<file path="src/rtl/itype_pkg.sv">
// itype_pkg: shared constants and state encoding for the I-type program loader.
`timescale 1ns/1ps
`default_nettype none

package itype_pkg;

  localparam int OPCODE_W = 7;
  localparam int REG_W    = 5;
  localparam int FUNCT3_W = 3;
  localparam int IMM_W    = 12;
  localparam int WORD_W   = 32;

  localparam logic [OPCODE_W-1:0] OP_IMM  = 7'b0010011;
  localparam logic [OPCODE_W-1:0] OP_LOAD = 7'b0000011;
  localparam logic [OPCODE_W-1:0] OP_JALR = 7'b1100111;

  typedef enum logic [1:0] {
    IDLE  = 2'd0,
    LOAD  = 2'd1,
    DRAIN = 2'd2,
    DONE  = 2'd3
  } state_t;

endpackage

`default_nettype wire

</file>
<file path="src/rtl/itype_encoder.sv">
// itype_encoder: packs I-type fields into a 32-bit word and flags illegal bundles.
// Legality checking is compiled in only when ITYPE_CHECK_EN is defined.
`timescale 1ns/1ps
`default_nettype none

module itype_encoder
  import itype_pkg::*;
(
  input  logic [OPCODE_W-1:0] opcode,
  input  logic [REG_W-1:0]    rd,
  input  logic [FUNCT3_W-1:0] funct3,
  input  logic [REG_W-1:0]    rs1,
  input  logic [IMM_W-1:0]    imm,
  output logic [WORD_W-1:0]   word,
  output logic                legal
);

  assign word = {imm, rs1, funct3, rd, opcode};

`ifdef ITYPE_CHECK_EN
  // Shift-immediate forms carry funct7 in imm[11:5]; only SRAI may use 0100000.
  always_comb begin
    legal = 1'b0;
    case (opcode)
      OP_IMM: begin
        legal = 1'b1;
        if ((funct3 == 3'b001) && (imm[11:5] != 7'd0))
          legal = 1'b0;
        if ((funct3 == 3'b101) && (imm[11:5] != 7'd0) && (imm[11:5] != 7'b0100000))
          legal = 1'b0;
      end
      OP_LOAD: legal = 1'b1;
      OP_JALR: legal = (funct3 == 3'b000);
      default: legal = 1'b0;
    endcase
  end
`else
  assign legal = 1'b1;
`endif

endmodule

`default_nettype wire

</file>
<file path="src/rtl/itype_prog_loader.sv">
// itype_prog_loader: streams I-type bundles into sequential instruction-memory words,
// then raises core_run. Optional legality check via ITYPE_CHECK_EN (adds err_illegal).
`timescale 1ns/1ps
`default_nettype none

module itype_prog_loader
  import itype_pkg::*;
#(
  parameter int ADDR_W = 5,
  parameter int DEPTH  = 32
) (
  input  logic                clk,
  input  logic                rst_n,
  input  logic                start,
  input  logic                in_valid,
  output logic                in_ready,
  input  logic                in_last,
  input  logic [OPCODE_W-1:0] opcode,
  input  logic [REG_W-1:0]    rd,
  input  logic [FUNCT3_W-1:0] funct3,
  input  logic [REG_W-1:0]    rs1,
  input  logic [IMM_W-1:0]    imm,
  output logic                mem_we,
  output logic [ADDR_W-1:0]   mem_addr,
  output logic [WORD_W-1:0]   mem_wdata,
  output logic [ADDR_W:0]     count,
  output logic                core_run,
  output logic                err_full
`ifdef ITYPE_CHECK_EN
  ,
  output logic                err_illegal
`endif
);

  localparam logic [ADDR_W:0] DEPTH_CNT = (ADDR_W+1)'(DEPTH);

  state_t              state;
  state_t              state_next;
  logic [WORD_W-1:0]   word;
  logic                legal;
  logic                accept;
  logic                write;
  logic                fills;
  logic                clear_session;
  logic [ADDR_W:0]     count_inc;

  itype_encoder u_encoder (
    .opcode (opcode),
    .rd     (rd),
    .funct3 (funct3),
    .rs1    (rs1),
    .imm    (imm),
    .word   (word),
    .legal  (legal)
  );

  assign accept        = in_valid && (state == LOAD);
  assign write         = accept && legal;
  assign count_inc     = count + 1'b1;
  assign fills         = write && (count_inc == DEPTH_CNT);
  assign clear_session = start && ((state == IDLE) || (state == DONE));

  always_ff @(posedge clk or negedge rst_n) begin
    if (!rst_n) state <= IDLE;
    else        state <= state_next;
  end

  always_comb begin
    state_next = state;
    case (state)
      IDLE:  if (start) state_next = LOAD;
      LOAD:  if (accept && (in_last || fills)) state_next = DRAIN;
      DRAIN: state_next = DONE;
      DONE:  if (start) state_next = LOAD;
      default: state_next = IDLE;
    endcase
  end

  always_comb begin
    in_ready = (state == LOAD);
  end

  always_ff @(posedge clk or negedge rst_n) begin
    if (!rst_n) begin
      mem_we    <= 1'b0;
      mem_addr  <= '0;
      mem_wdata <= '0;
      count     <= '0;
      core_run  <= 1'b0;
      err_full  <= 1'b0;
    end else begin
      mem_we   <= write;
      core_run <= (state_next == DONE);
      if (write) begin
        mem_addr  <= count[ADDR_W-1:0];
        mem_wdata <= word;
      end
      if (clear_session)  count <= '0;
      else if (write)     count <= count_inc;
      // A bundle that both fills memory and ends the program is a clean finish.
      if (clear_session)          err_full <= 1'b0;
      else if (fills && !in_last) err_full <= 1'b1;
    end
  end

`ifdef ITYPE_CHECK_EN
  always_ff @(posedge clk or negedge rst_n) begin
    if (!rst_n)                  err_illegal <= 1'b0;
    else if (clear_session)      err_illegal <= 1'b0;
    else if (accept && !legal)   err_illegal <= 1'b1;
  end
`endif

endmodule

`default_nettype wire

</file>
<file path="config.mk">
export PLATFORM = asap7
export DESIGN_NAME = itype_prog_loader
export DESIGN_NICKNAME = d
export VERILOG_FILES = /design/src/rtl/itype_pkg.sv /design/src/rtl/itype_encoder.sv /design/src/rtl/itype_prog_loader.sv
export SDC_FILE = /design/constraint.sdc
export NUM_CORES = 1
export LEC_CHECK = 0
export BUFFER_PORTS_ARGS = -buffer_cell BUFx2_ASAP7_75t_R
export CAP_MARGIN = 20
export CORE_ASPECT_RATIO = 0.7
export CORE_MARGIN = 0.75
export CORE_UTILIZATION = 51
export CORNER = BC
export CTS_CLUSTER_SIZE = 16
export DETAILED_ROUTE_END_ITERATION = 6
export GPL_ROUTABILITY_DRIVEN = 0
export PLACE_DENSITY = 0.77
export SYNTH_ARGS = -nofsm -noshare
export SYNTH_HDL_FRONTEND = slang
export SYNTH_SLANG_ARGS = --single-unit
</file>
<file path="constraint.sdc">
# times in ps, capacitances in fF
create_clock -name clk -period 210 [get_ports clk]
set_clock_uncertainty 10 [all_clocks]
set_input_delay 0 -clock clk [delete_from_list [all_inputs] [get_ports clk]]
set_output_delay 0 -clock clk [all_outputs]
set_load 2 [all_outputs]
</file>
After elaboration in Yosys (flattened, before gate mapping)
Index checks and enable logic that the tools add are counted.

operators by class
  muxes and demuxes = 7
  equal/unequal tests = 5
  reduce and logical (&&, ||, !) cells = 12
  $add $sub $neg = 1

operators with widths
  kind                                           count
  2-to-1 mux 6 bit                               2
  adder 6 x 1 -> 6 bit, second input constant    1
  == test 2 bit, second input constant           3
  == test 6 bit, second input constant           1
  case mux 2 bit (3 select lines)                1
  logical AND 1 bit                              5
  2-to-1 mux 2 bit                               2
  nonzero test 2 bit                             2
  == test 2 x 1 -> 1 bit, second input constant  1
  zero test 2 bit                                1
  logical OR 1 bit                               2
  2-to-1 mux 1 bit                               2
  OR reduction 2 bit                             1
  zero test 1 bit                                1

storage, ports and cells
  output and inout port bits = 47
  bits in registers = 48
  input bits = 37
  word-level logic and storage cells = 32

Logic depth before layout (Yosys ltp)
Gate-level depths: netlist of the first run.

  word-level depth = 8
  depth in mapped cells = 7

Cells and area by module
A second synthesis of the first run with hierarchy kept.

second synthesis, totals
  cell total of the unflattened synthesis = 249
  area, all modules = 33.476 µm²

by module, submodules not included
  module             times used  area an instance (µm²)  cells an instance
  itype_prog_loader  1           31.026                  215
  itype_encoder      1           2.449                   34

Worst setup path after synthesis of the first run
Ideal clock, no wire load.

  kind = reg2reg
  start = register count[0]
  end = register err_full
  cell stages (with the launch flop) = 6
  setup time = 15.2 ps
  data required time = 184.8 ps
  slack = 16.9 ps
  period minus slack after synthesis = 193.1 ps
  data arrival time = 167.9 ps
  buffers on the path = 1
  cell sequence = DFFASRHQNx1 OR3x2 OR5x1 BUFx3 OR4x1 AOI22x1

between the ends
  longest elaborated chain between the ends = 5

RTL lines
  element                              RTL line                  source
  start, declared                      itype_prog_loader.sv:26   output logic [ADDR_W:0] count,
  start signal, assigned               itype_prog_loader.sv:99   else if (write) count <= count_inc;
  adder 6 x 1 -> 6 bit                 itype_prog_loader.sv:59   assign count_inc = count + 1'b1;
  == test 6 bit                        itype_prog_loader.sv:60   assign fills = write && (count_inc == DEPTH_CNT);
  logical AND 1 bit                    itype_prog_loader.sv:60
  logical AND 1 bit                    itype_prog_loader.sv:102  else if (fills && !in_last) err_full <= 1'b1;
  nonzero test 2 bit (no source line)  -
  end signal, assigned                 itype_prog_loader.sv:90   err_full <= 1'b0;
  end signal, assigned                 itype_prog_loader.sv:101  if (clear_session) err_full <= 1'b0;
  end signal, assigned                 itype_prog_loader.sv:102
  end, declared                        itype_prog_loader.sv:28   output logic err_full

No other way between the ends.
A chain may end at the register's enable or synchronous reset.

Worst setup path after layout of the first run
  start = register state[1]
  end = register mem_wdata[1]

between the ends
  longest elaborated chain between the ends = 2

RTL lines
  element                 RTL line                 source
  start, declared         itype_prog_loader.sv:37  state_t state;
  start signal, assigned  itype_prog_loader.sv:65  else state <= state_next;
  == test 2 x 1 -> 1 bit  itype_prog_loader.sv:57  assign accept = in_valid && (state == LOAD);
  logical AND 1 bit       itype_prog_loader.sv:57
  end signal, assigned    itype_prog_loader.sv:96  mem_wdata <= word;
  end, declared           itype_prog_loader.sv:25  output logic [WORD_W-1:0] mem_wdata,

No other way between the ends.

==> results list, run 1 <==
- Result of the run: completed
- After layout, the design draws a total of 1.365 mW.
- STA puts the critical path data arrival time at 223 ps.
- Netlist area before placement: 30.87 sq um
* CP endpoint kind: flip-flop
* Pre-CTS setup slack: 21.23 ps
- For this run the aggregate overflow at the end of global routing stands at 0.
- After layout, the worst setup slack is 3.927 ps.
* Wire length of the first global-routing pass: 1183 um
- Kind of start point of the critical path: flip-flop
- Once layout is complete, the utilization of the core stands at 0.8468.
- Of the total power, the share spent switching nets is 0.3453.
* Category of the most critical setup path: flip-flop to flip-flop
* Wire length on M2: 257 um
- Clock sink count: 48
* Maximum level of the CTS H-tree: 2
- The clock passes through at most 2 buffers.
* Number of buffers created by CTS: 5
- Starting DRC count in detailed routing: 31
- After routing the design area is 48.84 sq um.
- WP data required: 227 ps
* Internal Pwr Total: 893.8 uW
- Starting utilization of the core area: 0.5351
- Of the post-synthesis cell area, the dominant cell type holds 0.5895.
- The die is 8.009 um tall.
* Clock latency of the later-clocked register in the worst-skew pair: 40 ps
- For this design the top-level I/O count stands at 84.
- Number of rows created at floorplan: 23
* DP Area: 40.02 sq um
- Die Outline Area: 86.48 sq um
* Achievable Freq: 4.853 GHz
- In the global route stage, overall resource usage came out at 0.1075.
- The path class of the tightest hold or removal check is primary input to flip-flop.
* FF+latch count, synth: 48
- DFFASRHQNx1_ASAP7_75t_R takes more of the synthesized area than any other cell.
- Counting distinct cell types in the post-synthesis netlist gives 22.
- Number of global-route vias before repair: 2687
- Routed wl M4: 103 um
- Proportion of power drawn by flip-flops and latches: 0.390
- Count of nets left with antenna violations after detail routing: 0
* P&R area growth vs syn: 58.24%
- Before antenna repair, the detailed router went through 4 iterations.
* Worst slew margin relative to its limit: 0.6271
- Count of vias placed by the detailed router: 2815
- The count of final max-slew check failures is 0.
- Worst hold-check slack: 2.554 ps
- Leading post-synthesis cells by instance count: 51 x INVx1_ASAP7_75t_R, 48 x DFFASRHQNx1_ASAP7_75t_R, 31 x AND2x2_ASAP7_75t_R
* Final net count: 492
- Final routed DRC violation total: 0
* Worst Tran Pin Value: 119.3 ps
- After detailed routing, the total wire length is 768 um.
- In the routed layout, each cell is associated on average with a via count of 5.619.
* Logic pwr share: 0.478
* Final period utilization: 0.9813
* Area contributors post-synth: DFFASRHQNx1_ASAP7_75t_R 59%, AND2x2_ASAP7_75t_R 8.8%, AO21x1_ASAP7_75t_R 8.5%
- M3 wirelength from detailed routing: 373 um
* Clock tree from TritonCTS: built
- During placement, the flow inserted port buffers numbering 83.
* Yosys warning count: 1
- Dividing the detail-routed wire length by the instance count gives 1.533 um.
- Of the synthesized area, sequential elements account for 0.5895.
* Share of async-settable or async-resettable flops after synthesis: 1.000
- The die is 10.80 um wide.
* Leakage component of the power: 23.63 nW
* Share of layout cells above drive strength 1: 0.5692
- The cell count after synthesis came out at 212.
- Power density over the cells: 27950 mW/mm^2
- Final antenna diode count: 0
* Final hold violation count: 0
- Entering global routing, the biggest net connects 49 pins.
* Post-layout minimum cycle time: 206.1 ps
- Most common cell in the synthesized netlist: INVx1_ASAP7_75t_R
- DP HPWL: 429 um
* Net Sw Power: 471.5 uW
* Relative contribution of the clock network to total power: 0.132
* Average instance area after synthesis: 0.1456 sq um
- Top flip-flop cell by instance count after synthesis: DFFASRHQNx1_ASAP7_75t_R
* Core Area: 57.68 sq um
* Register clock-pin slew on the reported worst setup and hold paths: 30 ps
* Number of maximum-capacitance constraint violations: 0
- Clock root buffer master: BUFx2_ASAP7_75t_R
* Worst-path fanout max: 24
* VDD IR-drop max: 14.18 mV
* Total setup violations reported at the end of the flow: 0
## through the flow
stage | TNS [ps] | std cells
after floorplan | 0 | 259
after global placement | 0 | 383
after detailed placement | 0 | 383
after CTS | 0 | 493
after global routing | -0.4721 | 501
final | 0 | 501
## cell type report
cell class                 instances  area (sq um)
sequential                        48         18.20
clock buffer                       7        0.7144
tap                               46         1.341
fill                             244         8.835
multi-input combinational        101         9.594
tie                               48         2.100
inverter                          51         2.231
timing repair buffer             200         14.67
## power groups by stage
stage / clock (mW) / combinational [mW] / sequential [mW]
2_1_floorplan: 0 / 0.378 / 0.543
3_5_place_dp: 0 / 0.584 / 0.541
4_1_cts: 0.180 / 0.643 / 0.530
6_report: 0.180 / 0.653 / 0.532
5_1_grt: 0.189 / 0.683 / 0.538
3_3_place_gp: 0 / 0.580 / 0.539
## metal layers
metal / global-route usage / vias up / part of all wire
M7: 0 / - / 0
M6: 0 / 0 / 0
M5: 0.03337 / 0 / 0.043
M4: 0.04262 / 48 / 0.13
M3: 0.2178 / 240 / 0.49
M2: 0.2334 / 1451 / 0.33
M1: - / 1076 / -
## cell usage in the layout (no fill, tap or decap), drive strengths merged
cell type	count
BUF	207
INV	51
DFFASRHQN	48
TIEHI	48
AND2	31
AO21	30
OA21	11
NAND2	6
OR2	4
AND3	3
OAI21	3
OR3	3
XNOR2	2
OA211	2
OR5	1
NOR2	1
AOI221	1
AO221	1
OR4	1
AOI22	1
## flip-flops by register name, indices dropped and copies added, names as in the netlist
signal and count:
count 6, core_run 1, state 2, mem_addr 5, err_full 1, mem_we 1, mem_wdata 32
## critical path, cell delays in order, from the launching register on
cell and delay (ps):
DFFASRHQNx1_ASAP7_75t_R 54, INVx1_ASAP7_75t_R 14, OR3x1_ASAP7_75t_R 24, INVx1_ASAP7_75t_R 10, BUFx3_ASAP7_75t_R 25, AND2x2_ASAP7_75t_R 23, BUFx2_ASAP7_75t_R 13, AO21x1_ASAP7_75t_R 11
## repair_timing
item	in CTS	in global routing
hold buffers	103	8
setup buffers	0	0
endpoints found under the setup margin	0	1
resized for setup	0	1
hold endpoints to repair	91	52
## cells by family (layout without fill, tap and decap cells)
kind of cell | count (synthesis) | after routing | synth area share
AOI/OAI and AO/OA | 49 | 49 | 0.1564
xor gates and xnor gates | 2 | 2 | 0.01039
buffers and inverters | 62 | 258 | 0.09872
DFF | 48 | 48 | 0.5895
other | 1 | 48 | 0.001417
and+or+nand+nor | 50 | 50 | 0.1436
## path summary, 6_finish.rpt
check | endpoint | depth (start not counted) | start | slack [ps]
worst max-delay path | mem_wdata[1] | 7 | state[1] | 4
worst min-delay path | state[1] | 5 | in_last | 3
worst max register to register | mem_wdata[1] | 7 | state[1] | 4
worst min register to register | mem_wdata[6] | 2 | mem_wdata[6] | 38
max in group asynchronous | mem_wdata[5] | 6 | rst_n | 136
min in group asynchronous | mem_wdata[24] | 6 | rst_n | 7
Power figures use the tool's default switching activity.
==> run 2: changes to the inputs <==
- CORE_UTILIZATION: 51 -> 55
- PLACE_DENSITY: 0.77 -> 0.82
- clock period: 210 -> 260 ps (I/O delays scaled with it)
==> results list, run 2 (synthesis gave the netlist of run 1 again) <==
- The max-cap check violation count was 0 (unchanged).
- Number of rows created at floorplan: 22 (-4.3%)
- VDD IR-drop max: 10.38 mV (-27%)
* Count of nets left with antenna violations after detail routing: 0 (unchanged)
- The via density per instance is 5.864 (+4.4%).
- The total congestion overflow was 0 (unchanged).
- Leading cell type in the layout, fill and taps excluded: BUFx2_ASAP7_75t_R
- Maximum level of the CTS H-tree: 2 (unchanged)
- The power density over cell area was 22960 mW/mm^2 (-18%).
- The global routing M3 resource utilization was 0.2832 (+0.06543).
* Reg-to-reg slack, setup: 34 ps (+30 ps)
- Wire length of the first global-routing pass: 1287 um (+8.8%)
- The flow ran to the end, and the final reports show no timing, DRC or antenna violations.
* Final hold violation count: 0 (unchanged)
* Number of standard cells in the final layout excluding fillers: 493 (-1.6%)
* Share of layout cells above drive strength 1: 0.5612 (-0.007984)
- R2R cell count: 5 (-2)
- Pins over their slew limit: 0 (unchanged)
- Clock sink count: 48 (unchanged)
- The routed wirelength normalized by instance count came to 1.803 um (+18%).
- Final net count: 485 (-1.4%)
* Post-Place Cells: 378 (-1.3%)
* Die height: 7.767 um (-3.0%)
* Kind of start point of the critical path: flip-flop
- X dimension of the die: 10.45 um (-3.2%)
- The register with the most flip-flops in the final layout is mem_wdata.
- Number of buffers inserted by port buffering: 83 (unchanged)
- Final period utilization: 0.8698 (-0.1115)
- The reported leakage power came to 23.15 nW (-2.1%).
* Aggregate negative setup slack: 0 ps (unchanged)
- The total via count after detailed routing came to 2891 (+2.7%).
- P&R area growth vs syn: 56.31%
* Core Area: 52.93 sq um (-8.2%)
* Number of filler cells placed in the layout: 163 (-33%)
* Worst Hold Class: primary input to asynchronous set/reset pin
- The largest registers in the layout are mem_wdata: 32 flops, count: 6 flops, mem_addr: 5 flops.
- Overall routing resource usage: 0.1267 (+0.01926)
* Number of top-level design ports: 84 (unchanged)
- Register clock-pin slew on the reported worst setup and hold paths: 33 ps (+3 ps)
- The number of buffers on the longest clock path came to 2 (unchanged).
* Sequential cell area: 18.20 sq um (unchanged)
* Die Outline Area: 81.19 sq um (-6.1%)
* Clock tree from TritonCTS: built
- DP HPWL: 431.8 um (+0.65%)
- Worst R2R End: err_full
- Reg2reg start: count[0]
* Worst Tran Pin Value: 164.9 ps (+45.60 ps)
- STA classifies the critical path endpoint as a flip-flop.
- Worst slew margin relative to its limit: 0.4846 (-0.1425)
- The number of global-route vias before repair was 2769 (+3.1%).
- The maximum number of pins on one net before global-route repair was 49 (unchanged).
- The core utilization of the finished layout is 0.9116 (+0.06476).
- Starting utilization of the core area: 0.5832 (+0.04806)
* Gates resized, CTS repair: 0 (unchanged)
* Achievable Freq: 4.422 GHz (-8.9%)
- Detailed Routing Iterations Pass 1: 3 (-1)
- The sum of routed wire length over all layers came to 889 um (+16%).
- The critical path starts at count[0].
- The M4 capacity usage during global routing came to 0.04154 (-0.001081).
* Number of buffers created by CTS: 5 (unchanged)
- The clock period minus final worst setup slack is 226.1 ps (+20.08 ps).
* Final routed DRC violation total: 0 (unchanged)
- WP data required: 280 ps (+53 ps)
- The global routing stage identified its most utilized layer as M3.
- The starting DRC count in detailed routing was 52 (+68%).
- Clock latency of the later-clocked register in the worst-skew pair: 41 ps (about the same)
* Total setup violations reported at the end of the flow: 0 (unchanged)
- The M2 usage in global routing is 0.2711 (+0.03767).
- Clock root buffer master: BUFx2_ASAP7_75t_R
- Worst-path fanout max: 6 (-75%)
* Final antenna diode count: 0 (unchanged)
* Category of the most critical setup path: flip-flop to flip-flop
- The top cell types in the final layout, fill and taps aside, are 196 x BUFx2_ASAP7_75t_R, 51 x INVx1_ASAP7_75t_R, 48 x DFFASRHQNx1_ASAP7_75t_R, 48 x TIEHIx1_ASAP7_75t_R, 31 x AND2x2_ASAP7_75t_R.
- The total area of multi-input combinational cells was 9.579 sq um (-0.15%).
* Worst hold-check slack: 1.528 ps (-1.027 ps)
- Critical Path AT: 246 ps (+23 ps)
- Max FFs per register: 32 (unchanged)
* Setup repair after global routing missed its margin: no
-- run 2: changes by cell type in the layout (fill, tap and decap cells not counted) --
cell	delta
BUFx3_ASAP7_75t_R	-3
BUFx2_ASAP7_75t_R	-3
INVx3_ASAP7_75t_R	+1
BUFx12_ASAP7_75t_R	+1
OR5x2_ASAP7_75t_R	-1
OR5x1_ASAP7_75t_R	+1
BUFx8_ASAP7_75t_R	-2
-- run 2: report_power, final --
group / leakage, nW / internal, mW / total (mW) / switching, mW
sequential: 5.48 / 0.393 / 0.441 / 0.0479
clock: 0.538 / 0.0597 / 0.150 / 0.0907
combinational: 17.1 / 0.259 / 0.517 / 0.258
total: 23.1 / 0.711 / 1.11 / 0.397
-- run 2: critical path, cell delays in order, from the launching register on --
cell	delay [ps]
DFFASRHQNx1_ASAP7_75t_R	58
OR3x2_ASAP7_75t_R	34
OR5x1_ASAP7_75t_R	52
OR4x1_ASAP7_75t_R	33
AOI22x1_ASAP7_75t_R	12
BUFx2_ASAP7_75t_R	14
-- run 2: final cells by class --
class | count | area share
Multi-Input combinational cell | 101 | 0.1985
Tap cell | 44 | 0.02659
Inverter | 51 | 0.04624
Tie cell | 48 | 0.04352
Clock buffer | 7 | 0.01390
Clock inverter | 1 | 0.001511
Timing Repair Buffer | 193 | 0.2925
Sequential cell | 48 | 0.3772
-- run 2: worst max path at each step --
| stage | slack, ps | endpoint | cells after the start |
|---|---|---|---|
| floorplan | 67 | err_full | 5 |
| global placement | 62 | err_full | 4 |
| detailed placement | 59 | err_full | 4 |
| CTS | 39 | err_full | 5 |
| global route | 31 | err_full | 5 |
| finish | 34 | err_full | 5 |
-- run 2: per-stage QoR --
| stage | total power [mW] | instance area, sq um | worst slack (ps) |
|---|---|---|---|
| final | 1.108 | 48.25 | 33.85 |
| after global placement | 0.8922 | 39.70 | 61.54 |
| after detailed placement | 0.8969 | 39.70 | 59.47 |
| after floorplan | 0.7436 | 32.92 | 66.87 |
| after global routing | 1.138 | 48.25 | 30.85 |
| after CTS | 1.084 | 47.81 | 39.12 |
-- run 2: per-layer routing --
layer / share of wire / routed length, um
M2: 0.31 / 274
M3: 0.53 / 474
M4: 0.13 / 116
M5: 0.027 / 24
M6: 0 / 0
M7: 0 / 0
-- run 2: timing repair --
item                       4_1_cts  5_1_grt
setup buffers                    0        0
hold endpoints to repair        91       49
setup endpoints to repair        0        0
hold buffers                   101        6
==> run 3: changes to the inputs <==
- clock period: 260 -> 285 ps (I/O delays scaled with it)
==> results list, run 3 (synthesis gave the netlist of run 1 again) <==
- Result of the run: completed
- P&R area growth vs syn: 56.68%
- Number of rows created at floorplan: 22 (unchanged)
- The maximum number of pins on one net before global-route repair came to 49 (unchanged).
- Final global-route overflow total: 0 (unchanged)
- The number of global-route vias before repair was 2854 (+3.1%).
- The library cells used most frequently in the layout, excluding fill and tap cells, are 196 x BUFx2_ASAP7_75t_R, 51 x INVx1_ASAP7_75t_R, 48 x DFFASRHQNx1_ASAP7_75t_R, 48 x TIEHIx1_ASAP7_75t_R, 31 x AND2x2_ASAP7_75t_R.
- Switching Fraction: 0.3538 (-0.004417)
- Clock latency of the later-clocked register in the worst-skew pair: 41 ps (about the same)
- The final antenna-violating net count is 0 (unchanged).
- X dimension of the die: 10.45 um (unchanged)
* WP data required: 305 ps (+24 ps)
- The fill cell total of the finished layout is 163 (unchanged).
* Pins over their slew limit: 0 (unchanged)
- Critical path buffers and inverters: 1 (unchanged)
* Sequential cell area: 18.20 sq um (unchanged)
* Worst Hold Class: primary input to flip-flop
- Final hold violation count: 0 (unchanged)
- The total area of multi-input combinational cells was 9.579 sq um (unchanged).
- VDD IR-drop max: 9.051 mV (-13%)
- The reported leakage power was 23.22 nW (+0.33%).
- Clock root buffer master: BUFx2_ASAP7_75t_R
- The total inserted antenna cells came to 0 (unchanged).
* Final net count: 486 (+0.21%)
- The final setup violation count is 0 (unchanged).
* Detailed-route vias per instance: 5.818 (-0.79%)
- Among cell families on the critical path, the largest total delay comes from simple AND/OR/NAND/NOR gates.
- The worst setup path is captured at a flip-flop.
- Aggregate negative setup slack: 0 ps (unchanged)
* Achievable Freq: 4.493 GHz (+1.6%)
- The total of buffers placed on input and output ports was 83 (unchanged).
- The remaining max-slew budget at the tightest pin was 0.5163 (+0.03171).
- The ratio of cells with drive above 1 in the final layout was 0.5622 (+0.0009750).
* Power density over the cells: 20860 mW/mm^2 (-9.1%)
* Biggest cell delay along the critical path: 58 ps (about the same)
- Leading cell type in the layout, fill and taps excluded: BUFx2_ASAP7_75t_R
* Core Area: 52.93 sq um (unchanged)
* Global Route M4 Usage: 0.04204 (+0.0004946)
- The global routing M3 resource utilization is 0.2957 (+0.01249).
- The largest driver fanout on the critical path was 6 (unchanged).
* M2 usage in global routing: 0.2560 (-0.01512)
* Top Registers: mem_wdata: 32 flops, count: 6 flops, mem_addr: 5 flops
* Clock sink count: 48 (unchanged)
- Clock tree from TritonCTS: built
* Kind of start point of the critical path: flip-flop
- The global routing stage identified its most utilized layer as M3.
- The share of the clock period used by the worst path after layout is 0.7809 (-0.08894).
- Overall routing resource usage: 0.1308 (+0.004115)
- Final routed DRC violation total: 0 (unchanged)
- Mean routed wirelength per cell: 1.717 um (-4.8%)
- Total setup buffers inserted after CTS: 0 (unchanged)
- Proportion of power drawn by flip-flops and latches: 0.397 (about the same)
* Reg2reg start: count[0]
* Number of maximum-capacitance constraint violations: 0 (unchanged)
- In this run the worst setup path begins at count[0].
* Wire length of the first global-routing pass: 1318 um (+2.4%)
* Number of buffers created by CTS: 5 (unchanged)
- The critical path data arrival time is 242 ps (-4 ps).
- Die height: 7.767 um (unchanged)
* Worst Min Path Start: start
- Net Sw Power: 357.0 uW (-10%)
* DP HPWL: 432.2 um (about the same)
* Routed wire length: 848 um (-4.6%)
* Setup repair after global routing missed its margin: no
- Among all stages on the critical path, the largest delay is contributed by DFFASRHQNx1_ASAP7_75t_R.
- The power share of the combinational group was 0.465 (-0.002).
- Post-layout minimum cycle time: 222.5 ps (-3.602 ps)
* Category of the most critical setup path: flip-flop to flip-flop
- The number of buffers on the longest clock path was 2 (unchanged).
* Worst Tran Pin Value: 154.8 ps (-10.15 ps)
- Post-Place Cells: 378 (unchanged)
- The starting DRC count in detailed routing is 62 (+19%).
* Number of standard cells in the final layout excluding fillers: 494 (+0.20%)
* Relative contribution of the clock network to total power: 0.138 (+0.002)
- Internal Pwr Total: 652.0 uW (-8.3%)
- The total die area came to 81.19 sq um (unchanged).
* Chain of cells forming the critical path: OR3x2, OR5x1, OR4x1, AOI22x1, BUFx2
- Count of vias placed by the detailed router: 2874 (-0.59%)
* Most flops, register: mem_wdata
- Worst hold-check slack: 2.214 ps (+0.6860 ps)
* Maximum level of the CTS H-tree: 2 (unchanged)
- The number of ports placed on the die boundary was 84 (unchanged).
- The starting utilization of the core area is 0.5832 (unchanged).
* Detailed Routing Iterations Pass 1: 4 (+1)
- Max FFs per register: 32 (unchanged)
- Total power: 1.009 mW (-8.9%)
- The post-CTS clock slew at the launch and capture registers of the worst setup and hold paths is 32 ps (about the same).
[run 3: worst paths after layout]
path                                 endpoint  slack [ps]  depth (start not counted)
worst max register to register       err_full          62                          5
max in group asynchronous       mem_wdata[15]         223                          4
min in group asynchronous       mem_wdata[13]           6                          4
worst max-delay path                 err_full          62                          5
worst min-delay path                 err_full           2                          6
worst min register to register   mem_wdata[6]          38                          2
[run 3: what timing repair did]
item / 4_1_cts / 5_1_grt
endpoints found under the hold margin: 91 / 53
hold buffers: 103 / 5
gates resized for setup: 0 / 0
[run 3: cell type report]
class	instances	share of cell area
flip-flops and latches	48	0.3762
repair buffers	194	0.2933
multi-input cells	101	0.1981
inverters	51	0.04613
tie cells	48	0.04341
well taps	44	0.02653
clock buffers	7	0.01477
clock inverters	1	0.001507
[run 3: metal layers]
layer	routed length [um]	part of all wire
M4	112	0.13
M7	0	0
M5	40	0.047
M2	249	0.29
M3	445	0.52
M6	0	0
[run 3: worst register-to-register path, stage delays in order (launching register included)]
cell	delay, ps
DFFASRHQNx1_ASAP7_75t_R	58
OR3x2_ASAP7_75t_R	34
OR5x1_ASAP7_75t_R	50
OR4x1_ASAP7_75t_R	33
AOI22x1_ASAP7_75t_R	11
BUFx2_ASAP7_75t_R	14
[run 3: stage by stage]
stage	setup slack, ps	util	area, sq um
2_1_floorplan	91.87	-	32.92
3_3_place_gp	86.54	0.7501	39.70
3_5_place_dp	84.48	0.7501	39.70
4_1_cts	65.42	0.9069	48.00
5_1_grt	57.17	0.9138	48.36
6_report	62.45	0.9138	48.36
[run 3: power groups by stage]
stage / Clock [mW] / Sequential [mW] / Combinational (mW)
finish: 0.139 / 0.400 / 0.469
CTS: 0.138 / 0.398 / 0.457
floorplan: 0 / 0.400 / 0.278
detailed placement: 0 / 0.406 / 0.413
global placement: 0 / 0.402 / 0.411
global route: 0.146 / 0.405 / 0.491
